===== src/rtl/alu_issue.sv =====
// Issue stage between decode and the combinational ALU: decodes ALUOp/funct,
// holds operands and control for the execute window, registers the ALU result.
module alu_issue #(
    parameter int MUL_CYCLES = 2
) (
    input  logic        clk_i,
    input  logic        rst_i,
    input  logic        valid_i,
    output logic        ready_o,
    input  logic [1:0]  ALUOp_i,
    input  logic [5:0]  funct_i,
    input  logic [31:0] data1_i,
    input  logic [31:0] data2_i,
    output logic [31:0] alu_data1_o,
    output logic [31:0] alu_data2_o,
    output logic [2:0]  ALUCtrl_o,
    input  logic [31:0] alu_result_i,
    input  logic        alu_zero_i,
    output logic [31:0] result_o,
    output logic        zero_o,
    output logic        error_o,
    output logic        valid_o,
    input  logic        ready_i
);
    localparam logic [1:0] S_IDLE = 2'd0;
    localparam logic [1:0] S_EXEC = 2'd1;
    localparam logic [1:0] S_RESP = 2'd2;

    localparam logic [2:0] CODE_IDLE = 3'b011;
    localparam logic [2:0] CODE_MUL  = 3'b111;

    logic [1:0]  state_q, state_d;
    logic [2:0]  cnt_q, cnt_d;
    logic [2:0]  code_q, code_d;
    logic        err_q, err_d;
    logic [31:0] d1_q, d1_d, d2_q, d2_d;
    logic [31:0] res_q, res_d;
    logic        zero_q, zero_d, oerr_q, oerr_d;
    logic [2:0]  dec_code;
    logic        dec_err;

    always_comb begin
        dec_code = CODE_IDLE;
        dec_err  = 1'b0;
        unique case (ALUOp_i)
            2'b00: dec_code = 3'b010;
            2'b01: dec_code = 3'b110;
            2'b11: dec_code = 3'b001;
            default: begin
                case (funct_i)
                    6'b100000: dec_code = 3'b010;
                    6'b100010: dec_code = 3'b110;
                    6'b100100: dec_code = 3'b000;
                    6'b100101: dec_code = 3'b001;
                    6'b011000: dec_code = CODE_MUL;
                    default:   dec_err  = 1'b1;
                endcase
            end
        endcase
    end

    always_comb begin
        state_d = state_q;
        cnt_d   = cnt_q;
        code_d  = code_q;
        err_d   = err_q;
        d1_d    = d1_q;
        d2_d    = d2_q;
        res_d   = res_q;
        zero_d  = zero_q;
        oerr_d  = oerr_q;
        case (state_q)
            S_IDLE: begin
                if (valid_i) begin
                    d1_d    = data1_i;
                    d2_d    = data2_i;
                    code_d  = dec_code;
                    err_d   = dec_err;
                    cnt_d   = (dec_code == CODE_MUL) ? 3'(MUL_CYCLES) : 3'd1;
                    state_d = S_EXEC;
                end
            end
            S_EXEC: begin
                cnt_d = cnt_q - 3'd1;
                if (cnt_q == 3'd1) begin
                    res_d   = alu_result_i;
                    zero_d  = alu_zero_i;
                    oerr_d  = err_q;
                    state_d = S_RESP;
                end
            end
            S_RESP: begin
                if (ready_i) state_d = S_IDLE;
            end
            default: state_d = S_IDLE;
        endcase
    end

    always_ff @(posedge clk_i) begin
        if (!rst_i) begin
            state_q <= S_IDLE;
            cnt_q   <= 3'd0;
            code_q  <= CODE_IDLE;
            err_q   <= 1'b0;
            d1_q    <= 32'd0;
            d2_q    <= 32'd0;
            res_q   <= 32'd0;
            zero_q  <= 1'b0;
            oerr_q  <= 1'b0;
        end else begin
            state_q <= state_d;
            cnt_q   <= cnt_d;
            code_q  <= code_d;
            err_q   <= err_d;
            d1_q    <= d1_d;
            d2_q    <= d2_d;
            res_q   <= res_d;
            zero_q  <= zero_d;
            oerr_q  <= oerr_d;
        end
    end

    // Outside EXEC the ALU sees the idle code so its output stays at zero.
    assign ALUCtrl_o   = (state_q == S_EXEC) ? code_q : CODE_IDLE;
    assign alu_data1_o = d1_q;
    assign alu_data2_o = d2_q;
    assign ready_o     = (state_q == S_IDLE) && rst_i;
    assign valid_o     = (state_q == S_RESP);
    assign result_o    = res_q;
    assign zero_o      = zero_q;
    assign error_o     = oerr_q;
endmodule


===== config.mk =====
export PLATFORM = asap7
export DESIGN_NAME = alu_issue
export DESIGN_NICKNAME = d
export VERILOG_FILES = /design/src/rtl/alu_issue.sv
export SDC_FILE = /design/constraint.sdc
export NUM_CORES = 1
export LEC_CHECK = 0
export ABC_AREA = 1
export BUFFER_PORTS_ARGS = -buffer_cell BUFx2_ASAP7_75t_R
export CAP_MARGIN = 0
export CORE_AREA = 1 1 9.8 16.5
export CORNER = BC
export CTS_CLUSTER_SIZE = 12
export DETAILED_ROUTE_END_ITERATION = 10
export DIE_AREA = 0 0 10.8 17.5
export HOLD_SLACK_MARGIN = 3.0
export PLACE_DENSITY = 0.87
export REMOVE_ABC_BUFFERS = 1
export SLEW_MARGIN = 25
export SYNTH_ARGS = -nofsm -noshare
export SYNTH_HDL_FRONTEND = slang
export SYNTH_SLANG_ARGS = --single-unit

===== constraint.sdc =====
# times in ps, capacitances in fF
create_clock -name clk_i -period 400 [get_ports clk_i]
set_input_delay 120 -clock clk_i [delete_from_list [all_inputs] [get_ports clk_i]]
set_output_delay 120 -clock clk_i [all_outputs]
set_load 1 [all_outputs]

Yosys cells after proc, flatten, opt, wreduce, memory -nomap -nowiden
Cells that the tools add are included.
{"block": "classes", "addsub": 1, "n_mux": 12, "reduce_logical": 10, "n_eq_ne": 14}
{"op": "$eq A6 B6 Y1 const B", "count": 4}
{"op": "$pmux W3 S5", "count": 1}
{"op": "$pmux W3 S3", "count": 1}
{"op": "$mux W2", "count": 4}
{"op": "$eq A6 B5 Y1 const B", "count": 1}
{"op": "$mux W3", "count": 2}
{"op": "$pmux W2 S3", "count": 1}
{"op": "$pmux W3 S2", "count": 1}
{"op": "$reduce_and A2 Y1", "count": 3}
{"op": "$reduce_or A5 Y1", "count": 1}
{"op": "$eq A2 B1 Y1 const B", "count": 2}
{"op": "$eq A2 B2 Y1 const B", "count": 2}
{"op": "$logic_not A2 Y1", "count": 2}
{"op": "$ne A2 B2 Y1 const B", "count": 2}
{"op": "$eq A3 B1 Y1 const B", "count": 1}
{"op": "$eq A3 B3 Y1 const B", "count": 1}
{"op": "$reduce_and A3 Y1", "count": 1}
{"op": "$reduce_or A3 Y1", "count": 1}
{"op": "$sub A3 B1 Y3 const B", "count": 1}
{"op": "$mux W1", "count": 2}
{"op": "$ne A2 B1 Y1 const B", "count": 1}
{"op": "$reduce_bool A2 Y1", "count": 1}
{"op": "$logic_and A1 B1 Y1", "count": 1}
{"block": "totals", "reg_bits": 107, "word_cells": 46, "in_bits": 109}

Logic depth before layout (Yosys ltp)
Gate-level depths: netlist (run 1).
{"block": "depth", "ltp_word": 7, "ltp_mapped": 9, "mapped_depth_nobuf": 9}

Worst setup path after synthesis (run 1)
OpenSTA, ideal clock, no wires.
{"block": "synth_path", "path_kind": "input to output", "start": "input rst_i", "end": "output ready_o", "setup_slack_ps": 80.0, "cell_stages": 4, "required_ps": 280.0, "arrival_time_ps": 200.0, "cell_sequence": "BUFx2 > BUFx2 > BUFx2 > AND3x1"}
{"block": "synth_via", "elab_chain_len": 1}
{"item": "start: declaration", "line_no": "7", "source": "input logic rst_i,"}
{"item": "$logic_and A1 B1 Y1", "line_no": "127", "source": "assign ready_o = (state_q == S_IDLE) && rst_i;"}
{"item": "end: declaration", "line_no": "9", "source": "output logic ready_o,"}
No other way between the ends.

Final worst setup path (run 1)
{"block": "layout_path", "start": "register state_q[1]", "end": "output ALUCtrl_o[2]"}
{"block": "layout_via", "elab_chain_len": 2}
{"item": "start: declaration", "line_no": "32", "source": "logic [1:0] state_q, state_d;"}
{"item": "start signal: assignment", "line_no": "111", "source": "state_q <= state_d;"}
{"item": "$eq A2 B1 Y1", "line_no": "124", "source": "assign ALUCtrl_o = (state_q == S_EXEC) ? code_q : CODE_IDLE;"}
{"item": "$mux W3", "line_no": "124"}
{"item": "end: declaration", "line_no": "16", "source": "output logic [2:0] ALUCtrl_o,"}
No other way between the ends.

==> results.tsv, run 1 <==
stage	metric	value	unit
outcome	run status	finished clean	
critical_path	endpoint of the lowest-slack register-to-register path	code_q[1]	
sta	Max Clock Freq	3.05	GHz
clocking	clock tree from TritonCTS	built	
clocking	number of gates resized after CTS	0	
critical_path	Setup crit start kind	register	
clocking	sink count of the clock tree	107	
critical_path	slowest cell delay on critical path	55	ps
global_routing	overall overflow remaining after global route	0	
placed_design	IO Port Bufs	211	
clocking	worst-case clock buffer depth	2	
critical_path	slowest cell on the critical path	DFFHQNx1	
global_routing	via count of the first global-routing pass	5085	
layout	nets	809	
placed_design	final weighted congestion in routability-driven placement	0.547	
drt	remaining number of nets flagged by the antenna check after routing	0	
synth	count of different cell masters after synthesis	23	
floorplan	Core Area	135	sq um
drt	routed vias/inst	6.27	
sta	worst slew pin tran	153	ps
synth	Netlist Area Pre-Place	65.9	sq um
sta	final worst hold slack	47.9	ps
layout	Area growth, synth to finish	27.3	%
floorplan	initial core utilization	48.9	%
drt	detail-routed net length per standard cell	1.85	um
critical_path	required time at the worst-slack endpoint	280	ps
drt	overall via count from detail_route	5135	
floorplan	IO Pins	212	
floorplan	Core Rows	57	
hold_path	number of instances on the worst hold path	2	
layout	multi-input gate area in the final layout	26.3	sq um
clocking	cts-stage hold buffer count	0	
sta	Worst slew margin	52.1	%
synth	mean instance size in the synthesized netlist	0.128	sq um
critical_path	startpoint of the most critical register-to-register path	state_q[0]	
layout	fin area	83.9	sq um
floorplan	Chip Width	10.8	um
floorplan	overall die area	189	sq um
power	Sw Share	28.6	%
floorplan	die height	17.5	um
placed_design	Detail Placement HPWL	1.14	mm
sta	post-layout minimum cycle time	328	ps
global_routing	global-route wire length before repair	2.37	mm
power	P_sw	271	uW
placed_design	setup slack after placement	82.8	ps
layout	count of fill cells added during filler insertion	668	
layout	share of final-layout standard cells stronger than drive strength 1	58.2	%
sta	skew final	3.32	ps
synth	most used flip-flop cell after synthesis	DFFHQNx1	
sta	unrepaired setup endpoints after global routing	no	
power	highest ir drop seen on vdd	3.36	mV
critical_path	Crit Path Category	register to primary output	
critical_path	register-to-register setup slack	142	ps
sta	final hold violations	0	
layout	ANT cells	0	
placed_design	placed cell count	803	
global_routing	maximum number of pins on one net before global-route repair	78	
power	sequential share of power	49.1	%
critical_path	data arrival time at the worst-slack endpoint	208	ps
sta	final number of setup-violating endpoints	0	
power	share of power burned in combinational logic	24.2	%
global_routing	global routing usage summed across all routing layers	9.77	%
clocking	clock-pin slew on the worst setup and hold paths	24	ps
placed_design	cell area after placement	81.7	sq um
sta	TNS Setup	0	ps
clocking	worst skew pair latency	50	ps
power	P_leak	0.0504	uW
critical_path	Worst path most repeated cell	INVx3	
drt	total wire length after detailed routing	1.52	mm
sta	Final Max Slew Viols	0	
power	internal power	676	uW
drt	DR iter-0 viols	148	
hold_path	Min-Delay Endpoint	code_q[1]	
synth	post-synthesis instance total	515	
clocking	number of buffers added by the clock tree synthesis step	9	
synth	share of synthesized area occupied by flip-flops and latches	47.3	%
drt	Pre-Repair DR Iteration Count	2	
power	power density relative to cell area	11300	mW/mm^2
hold_path	Min-Delay Path Class	register to register	
layout	combined flip-flop and latch cell area	31.2	sq um
drt	DRC violations left	0	
clocking	number of levels in the clock H-tree	3	
critical_path	depth of the worst register-to-register path	6	
synth	Synth Register Bits	107	
critical_path	kind of cell adding the most delay to the critical path	buffers and inverters	
critical_path	endpoint class of the critical path	primary output	
critical_path	count of buffering cells on the critical path with inverters included	3	
job	number of maximum-capacitance violations	0	
synth	asr flop ratio synth	0	%
power	part of the total power dissipated in the clock network	26.7	%
layout	commonest non-fill, non-tap cell in the layout	BUFx2	
clocking	clock root cell	BUFx4	
critical_path	maximum fanout encountered on the critical timing path	35	
clocking	setup bufs post-CTS	0	
hold_path	worst hold path startpoint	code_q[1]	
layout	Final Non-Filler Cells	819	
critical_path	CP cell instances	INVx3 > NOR2x2 > INVx3 > NOR2x1 > BUFx2	
synth	total of warnings raised by yosys	1	
layout	most frequent cells in the layout	211 x BUFx2, 132 x OA21x2, 112 x INVx1, 107 x DFFHQNx1	
sta	setup ws final	71.8	ps
sta	final cycle utilization of the critical path	82.1	%
per-stage QoR:
| stage | utilization [%] | power [uW] |
|---|---|---|
| 2_1_floorplan | - | 625 |
| 3_3_place_gp | 60.7 | 706 |
| 3_5_place_dp | 60.7 | 710 |
| 4_1_cts | 62.3 | 950 |
| 5_1_grt | 62.3 | 973 |
| 6_report | 62.3 | 947 |
worst max-delay path by stage:
stage	depth (start not counted)	from	slack, ps	endpoint
after CTS	5	state_q[1]	69	ALUCtrl_o[2]
final	5	state_q[1]	72	ALUCtrl_o[2]
after detailed placement	5	rst_i	83	cnt_q[1]
after floorplan	4	valid_i	-22	err_q
after global placement	3	rst_i	85	ready_o
after global routing	5	state_q[1]	59	ALUCtrl_o[2]
sequential cells by signal (all words and copies together) (netlist names):
signal and cells:
alu_data1_o 32, alu_data2_o 32, result_o 32, cnt_q 3, code_q 3, state_q 2, err_q 1, error_o 1
zero_o 1
synthesized netlist by cell type, types with 2 or more instances:
master,number,area (sq um)
DFFHQNx1,107,31.2
NOR2x2,2,0.292
NOR2x1,9,0.787
AND2x2,2,0.175
INVx3,3,0.219
OA211x2,35,4.08
BUFx2,31,2.26
AO21x1,8,0.700
BUFx4f,3,0.350
BUFx3,5,0.437
INVx1,112,4.90
XOR2x2,2,0.321
NAND2x1,12,1.05
OA21x2,132,13.5
OR4x1,35,3.57
AOI21x1,6,0.700
OAI21x1,4,0.467
AND3x1,2,0.175
tightest hold or removal path, delay by kind of cell, from the launching register on:
kind            cells  cell delay (ps)
flops               1               42
compound gates      1               14
simple gates        1                5
logic make-up (layout without fill, tap and decap cells):
group | Yosys count | count (layout) | share of synthesized area, %
AND/OR/NAND/NOR | 65 | 65 | 10.0
flip-flops | 107 | 107 | 47.3
buffers and inverters | 156 | 346 | 12.7
AO/OA/AOI/OAI | 185 | 185 | 29.5
XOR/XNOR | 2 | 2 | 0.487
routing by layer:
metal  vias up  wire length [um]  track usage, %
M1        2055                 -               -
M2        2645               507            20.3
M3         346               708            19.3
M4          89               214            4.26
M5           0                85            4.18
M6           0                 0               0
M7           -                 0               0
cell type report:
cell class | count | share of cell area, %
Clock inverter | 5 | 0.990
Timing Repair Buffer | 214 | 18.6
Inverter | 116 | 6.17
Tap cell | 114 | 3.96
Multi-Input combinational cell | 252 | 31.4
Clock buffer | 11 | 1.65
Sequential cell | 107 | 37.2
power groups by stage:
stage | clock (uW) | combinational [uW] | sequential (uW)
floorplan | 0 | 142 | 483
global placement | 0 | 225 | 480
detailed placement | 0 | 229 | 481
CTS | 256 | 230 | 465
global route | 267 | 240 | 467
finish | 253 | 229 | 465
(Power assumes the default switching activity.)
==> inputs of run 2 (changes only) <==
--- a/config.mk
+++ b/config.mk
@@ -8,13 +8,13 @@
 export ABC_AREA = 1
 export BUFFER_PORTS_ARGS = -buffer_cell BUFx2_ASAP7_75t_R
 export CAP_MARGIN = 0
-export CORE_AREA = 1 1 9.8 16.5
+export CORE_AREA = 1 1 10.3 17.4
 export CORNER = BC
 export CTS_CLUSTER_SIZE = 12
 export DETAILED_ROUTE_END_ITERATION = 10
-export DIE_AREA = 0 0 10.8 17.5
+export DIE_AREA = 0 0 11.3 18.4
 export HOLD_SLACK_MARGIN = 3.0
-export PLACE_DENSITY = 0.87
+export PLACE_DENSITY = 0.83
 export REMOVE_ABC_BUFFERS = 1
 export SLEW_MARGIN = 25
 export SYNTH_ARGS = -nofsm -noshare
==> constraint.sdc (replaced) <==
# times in ps, capacitances in fF
create_clock -name clk_i -period 290 [get_ports clk_i]
set_input_delay 87 -clock clk_i [delete_from_list [all_inputs] [get_ports clk_i]]
set_output_delay 87 -clock clk_i [all_outputs]
set_load 1 [all_outputs]
==> results.tsv, run 2 (synthesis results as in run 1) <==
stage	metric	value	unit	change
global_routing	global-route wire length before repair	2.43	mm	was 2.37 mm
floorplan	Core Area	150	sq um	was 135 sq um
layout	ANT cells	0		unchanged
sta	final cycle utilization of the critical path	93.6	%	
clocking	sink count of the clock tree	107		unchanged
layout	share of final-layout standard cells stronger than drive strength 1	58.3	%	was 58.2%
clocking	number of buffers added by the clock tree synthesis step	9		unchanged
global_routing	maximum number of pins on one net before global-route repair	72		was 78
clocking	worst-case clock buffer depth	2		unchanged
power	P_leak	0.0508	uW	was 0.0504 uW
layout	Area growth, synth to finish	28.5	%	was 27.3%
critical_path	data arrival time at the worst-slack endpoint	184	ps	was 208 ps
drt	total wire length after detailed routing	1.53	mm	was 1.52 mm
power	total design power	1300	uW	was 947 uW
outcome	run status	finished clean		unchanged
global_routing	overall overflow remaining after global route	0		unchanged
drt	routed length on M4	176	um	was 214 um
clocking	clock tree from TritonCTS	built		unchanged
sta	Worst slew margin	64.0	%	was 52.1%
sta	TNS Setup	0	ps	unchanged
floorplan	IO Pins	212		unchanged
critical_path	required time at the worst-slack endpoint	203	ps	was 280 ps
critical_path	Setup crit start kind	register		unchanged
clocking	clock-pin slew on the worst setup and hold paths	24	ps	about the same
critical_path	maximum fanout encountered on the critical timing path	34		was 35
drt	remaining number of nets flagged by the antenna check after routing	0		unchanged
layout	nets	812		was 809
critical_path	Crit Path Category	register to primary output		unchanged
layout	count of fill cells added during filler insertion	762		was 668
floorplan	overall die area	208	sq um	was 189 sq um
floorplan	initial core utilization	44.1	%	was 48.9%
sta	skew final	3.92	ps	was 3.32 ps
power	highest ir drop seen on vdd	3.86	mV	was 3.36 mV
drt	DR iter-0 viols	105		was 148
critical_path	count of buffering cells on the critical path with inverters included	2		was 3
drt	Pre-Repair DR Iteration Count	4		was 2
sta	final number of setup-violating endpoints	0		unchanged
hold_path	Min-Delay Path Class	register to register		unchanged
clocking	worst skew pair latency	50	ps	about the same
job	number of maximum-capacitance violations	0		unchanged
drt	DRC violations left	0		unchanged
clocking	number of levels in the clock H-tree	3		unchanged
placed_design	IO Port Bufs	211		unchanged
critical_path	slowest cell delay on critical path	56	ps	was 55 ps
critical_path	kind of cell adding the most delay to the critical path	flip-flops		was buffers and inverters
drt	routed vias/inst	6.16		was 6.27
critical_path	endpoint class of the critical path	primary output		unchanged
drt	overall via count from detail_route	5099		was 5135
sta	Max Clock Freq	3.69	GHz	
critical_path	slowest cell on the critical path	DFFHQNx1		unchanged
floorplan	die height	18.4	um	was 17.5 um
sta	post-layout minimum cycle time	271	ps	
power	power density relative to cell area	15300	mW/mm^2	was 11300 mW/mm^2
layout	most frequent cells in the layout	212 x BUFx2, 132 x OA21x2, 112 x INVx1, 107 x DFFHQNx1		was 211 x BUFx2, 132 x OA21x2, 112 x INVx1, 107 x DFFHQNx1
clocking	cts-stage hold buffer count	0		unchanged
floorplan	Chip Width	11.3	um	was 10.8 um
critical_path	CP cell instances	BUFx3 > AND3x1 > BUFx2		was INVx3 > NOR2x2 > INVx3 > NOR2x1 > BUFx2
drt	M2 Routed Length	511	um	was 507 um
layout	commonest non-fill, non-tap cell in the layout	BUFx2		unchanged
clocking	number of gates resized after CTS	0		unchanged
floorplan	Core Rows	60		was 57
drt	detail-routed net length per standard cell	1.84	um	was 1.85 um
global_routing	via count of the first global-routing pass	5171		was 5085
sta	final hold violations	0		unchanged
global_routing	global routing usage summed across all routing layers	8.92	%	was 9.77%
clocking	setup bufs post-CTS	0		unchanged
sta	unrepaired setup endpoints after global routing	no		unchanged
sta	Final Max Slew Viols	0		unchanged
clocking	clock root cell	BUFx4		unchanged
drt	detailed-routed wire length on M3	744	um	was 708 um
placed_design	final weighted congestion in routability-driven placement	0.550		was 0.547
sta	worst slew pin tran	115	ps	was 153 ps
placed_design	Detail Placement HPWL	1.18	mm	was 1.14 mm
[run 2: stage by stage]
| step | hold WS [ps] | setup slack, ps | std cells | cell area, sq um | util [%] |
|---|---|---|---|---|---|
| 6_report | 47.1 | 18.7 | 828 | 84.7 | 56.6 |
| 5_1_grt | 44.8 | 9.73 | 828 | 84.7 | 56.6 |
| 4_1_cts | 46.8 | 15.6 | 828 | 84.7 | 56.6 |
| 3_5_place_dp | 46.5 | 55.4 | 812 | 82.3 | 55.0 |
| 3_3_place_gp | 46.8 | 55.6 | 812 | 82.3 | 55.0 |
| 2_1_floorplan | 44.7 | -129 | 475 | 62.7 | - |
[run 2: path summary, 6_finish.rpt]
kind | start | endpoint | slack, ps | cells past startpoint
worst max-delay path | state_q[0] | ready_o | 19 | 3
worst min-delay path | code_q[1] | code_q[1] | 47 | 2
worst max register to register | cnt_q[1] | result_o[13] | 60 | 3
worst min register to register | code_q[1] | code_q[1] | 47 | 2
[run 2: final cells by class]
cell class	instances	area (sq um)	share of cell area [%]
Sequential cell	107	31.2	36.9
Multi-Input combinational cell	252	26.3	31.1
Timing Repair Buffer	217	16.1	19.0
Inverter	116	5.18	6.11
Tap cell	120	3.50	4.13
Clock buffer	12	1.46	1.72
Clock inverter	4	0.889	1.05
[run 2: where the power goes]
part / internal [uW] / total [uW] / switching [uW] / leakage (uW)
Combinational: 168 / 315 / 147 / 0.0319
Sequential: 624 / 642 / 18.4 / 0.0173
Clock: 140 / 338 / 199 / 0.00157
Total: 932 / 1300 / 364 / 0.0508
[run 2: worst reg2reg max path, stage delays in order, from the launching register on]
cell	delay, ps
DFFHQNx1	53
NAND3x2	58
NOR2x2	66
OA211x2	52
[run 2: metal layers]
layer	global-route usage [%]	up-vias	share of wire, %
M7	0	-	0
M6	0	0	0
M5	3.84	0	6.2
M4	4.14	106	12
M3	18.3	352	49
M2	17.5	2580	33
M1	-	2061	-
==> inputs of run 3 (changes only) <==
--- a/config.mk
+++ b/config.mk
@@ -14,6 +14,7 @@
 export DETAILED_ROUTE_END_ITERATION = 10
 export DIE_AREA = 0 0 11.3 18.4
 export HOLD_SLACK_MARGIN = 3.0
+export MAX_ROUTING_LAYER = M5
 export PLACE_DENSITY = 0.83
 export REMOVE_ABC_BUFFERS = 1
 export SLEW_MARGIN = 25
==> results.tsv, run 3 (synthesis results as in run 1) <==
stage	metric	value	unit	change
outcome	run status	finished clean		unchanged
clocking	number of buffers added by the clock tree synthesis step	9		unchanged
clocking	clock root cell	BUFx4		unchanged
placed_design	final weighted congestion in routability-driven placement	0.577		was 0.550
layout	Final Non-Filler Cells	828		unchanged
sta	skew final	3.23	ps	was 3.92 ps
global_routing	global-route wire length before repair	2.43	mm	about the same
sta	unrepaired setup endpoints after global routing	no		unchanged
clocking	setup bufs post-CTS	0		unchanged
job	number of maximum-capacitance violations	0		unchanged
drt	remaining number of nets flagged by the antenna check after routing	0		unchanged
placed_design	IO Port Bufs	211		unchanged
sta	post-layout minimum cycle time	272	ps	was 271 ps
critical_path	maximum fanout encountered on the critical timing path	34		unchanged
critical_path	depth of the worst register-to-register path	3		unchanged
global_routing	most heavily used metal layer in global routing	M3		unchanged
critical_path	data arrival time at the worst-slack endpoint	185	ps	was 184 ps
global_routing	global routing usage summed across all routing layers	11.6	%	was 8.92%
layout	Area growth, synth to finish	28.2	%	was 28.5%
global_routing	via count of the first global-routing pass	5217		was 5171
layout	count of fill cells added during filler insertion	770		was 762
drt	detail-routed net length per standard cell	1.85	um	was 1.84 um
global_routing	M2 track demand over resource	17.9	%	was 17.5%
critical_path	endpoint class of the critical path	primary output		unchanged
power	highest ir drop seen on vdd	5.67	mV	was 3.86 mV
drt	overall via count from detail_route	5158		was 5099
global_routing	GR Layer Usage M3	18.2	%	was 18.3%
floorplan	Core Area	150	sq um	unchanged
sta	final cycle utilization of the critical path	93.9	%	was 93.6%
global_routing	GR Util M4	3.44	%	was 4.14%
power	power density relative to cell area	15400	mW/mm^2	was 15300 mW/mm^2
global_routing	maximum number of pins on one net before global-route repair	72		unchanged
critical_path	required time at the worst-slack endpoint	203	ps	about the same
drt	Pre-Repair DR Iteration Count	4		unchanged
layout	share of final-layout standard cells stronger than drive strength 1	58.3	%	unchanged
sta	Worst slew margin	60.2	%	was 64.0%
clocking	number of gates resized after CTS	0		unchanged
sta	Final Max Slew Viols	0		unchanged
critical_path	Crit Path Category	register to primary output		unchanged
sta	worst slew pin tran	127	ps	was 115 ps
drt	DR iter-0 viols	109		was 105
critical_path	Setup crit start kind	register		unchanged
clocking	cts-stage hold buffer count	0		unchanged
global_routing	overall overflow remaining after global route	0		unchanged
sta	Max Clock Freq	3.67	GHz	was 3.69 GHz
floorplan	overall die area	208	sq um	unchanged
layout	nets	812		unchanged
clocking	clock tree from TritonCTS	built		unchanged
clocking	sink count of the clock tree	107		unchanged
power	P_leak	0.0508	uW	about the same
clocking	number of levels in the clock H-tree	3		unchanged
layout	ANT cells	0		unchanged
sta	final number of setup-violating endpoints	0		unchanged
hold_path	number of instances on the worst hold path	2		unchanged
sta	final hold violations	0		unchanged
layout	most frequent cells in the layout	212 x BUFx2, 132 x OA21x2, 112 x INVx1, 107 x DFFHQNx1		unchanged
floorplan	Core Rows	60		unchanged
floorplan	die height	18.4	um	unchanged
drt	routed vias/inst	6.23		was 6.16
hold_path	Min-Delay Path Class	register to register		unchanged
floorplan	Chip Width	11.3	um	unchanged
sta	TNS Setup	0	ps	unchanged
clocking	worst skew pair latency	49	ps	was 50 ps
floorplan	initial core utilization	44.1	%	unchanged
clocking	worst-case clock buffer depth	2		unchanged
placed_design	Detail Placement HPWL	1.18	mm	about the same
layout	final design utilization	56.5	%	was 56.6%
placed_design	placed cell count	812		unchanged
clocking	clock-pin slew on the worst setup and hold paths	23	ps	was 24 ps
floorplan	IO Pins	212		unchanged
drt	DRC violations left	0		unchanged
drt	total wire length after detailed routing	1.54	mm	was 1.53 mm
layout	commonest non-fill, non-tap cell in the layout	BUFx2		unchanged
critical_path	register-to-register setup slack	63	ps	was 60 ps
## run 3: cell count changes in the layout (fill, tap and decap cells not counted), sizes merged
cell	change
BUF	+1
CKINVDC	-1
## run 3: routing by layer
layer	part of all wire (%)	wire length, um
M7	0	0
M6	0	0
M5	6.2	95
M4	11	164
M3	49	746
M2	34	529
## run 3: final timing paths
kind,from,end
hold reg to reg,code_q[1],code_q[1]
setup / recovery,state_q[0],ready_o
hold / removal,code_q[1],code_q[1]
setup reg to reg,cnt_q[1],result_o[12]
## run 3: critical path: stages, from the launching register on
cell,delay (ps)
DFFHQNx1,56
BUFx3,38
AND3x1,24
BUFx2,14
## run 3: area by class of cell
type	count	area (sq um)	area share, %
Clock buffer	13	1.66	1.97
Tap cell	120	3.50	4.14
Clock inverter	3	0.510	0.604
Sequential cell	107	31.2	36.9
Multi-Input combinational cell	252	26.3	31.2
Inverter	116	5.18	6.13
Timing Repair Buffer	217	16.1	19.0
## run 3: per-stage QoR
step	total power (uW)	area [sq um]	hold slack [ps]	worst slack, ps
6_report	1300	84.5	47.6	17.6
2_1_floorplan	862	62.7	44.7	-129
5_1_grt	1330	84.5	45.7	9.95
3_5_place_dp	981	82.3	46.6	55.2
3_3_place_gp	976	82.3	46.8	55.7
4_1_cts	1300	84.5	47.3	16.2
## run 3: where the power goes
part	total, uW	switching [uW]	internal [uW]	leakage [uW]
sequential	642	18.2	624	0.0173
combinational	316	148	168	0.0319
clock	340	190	150	0.00160
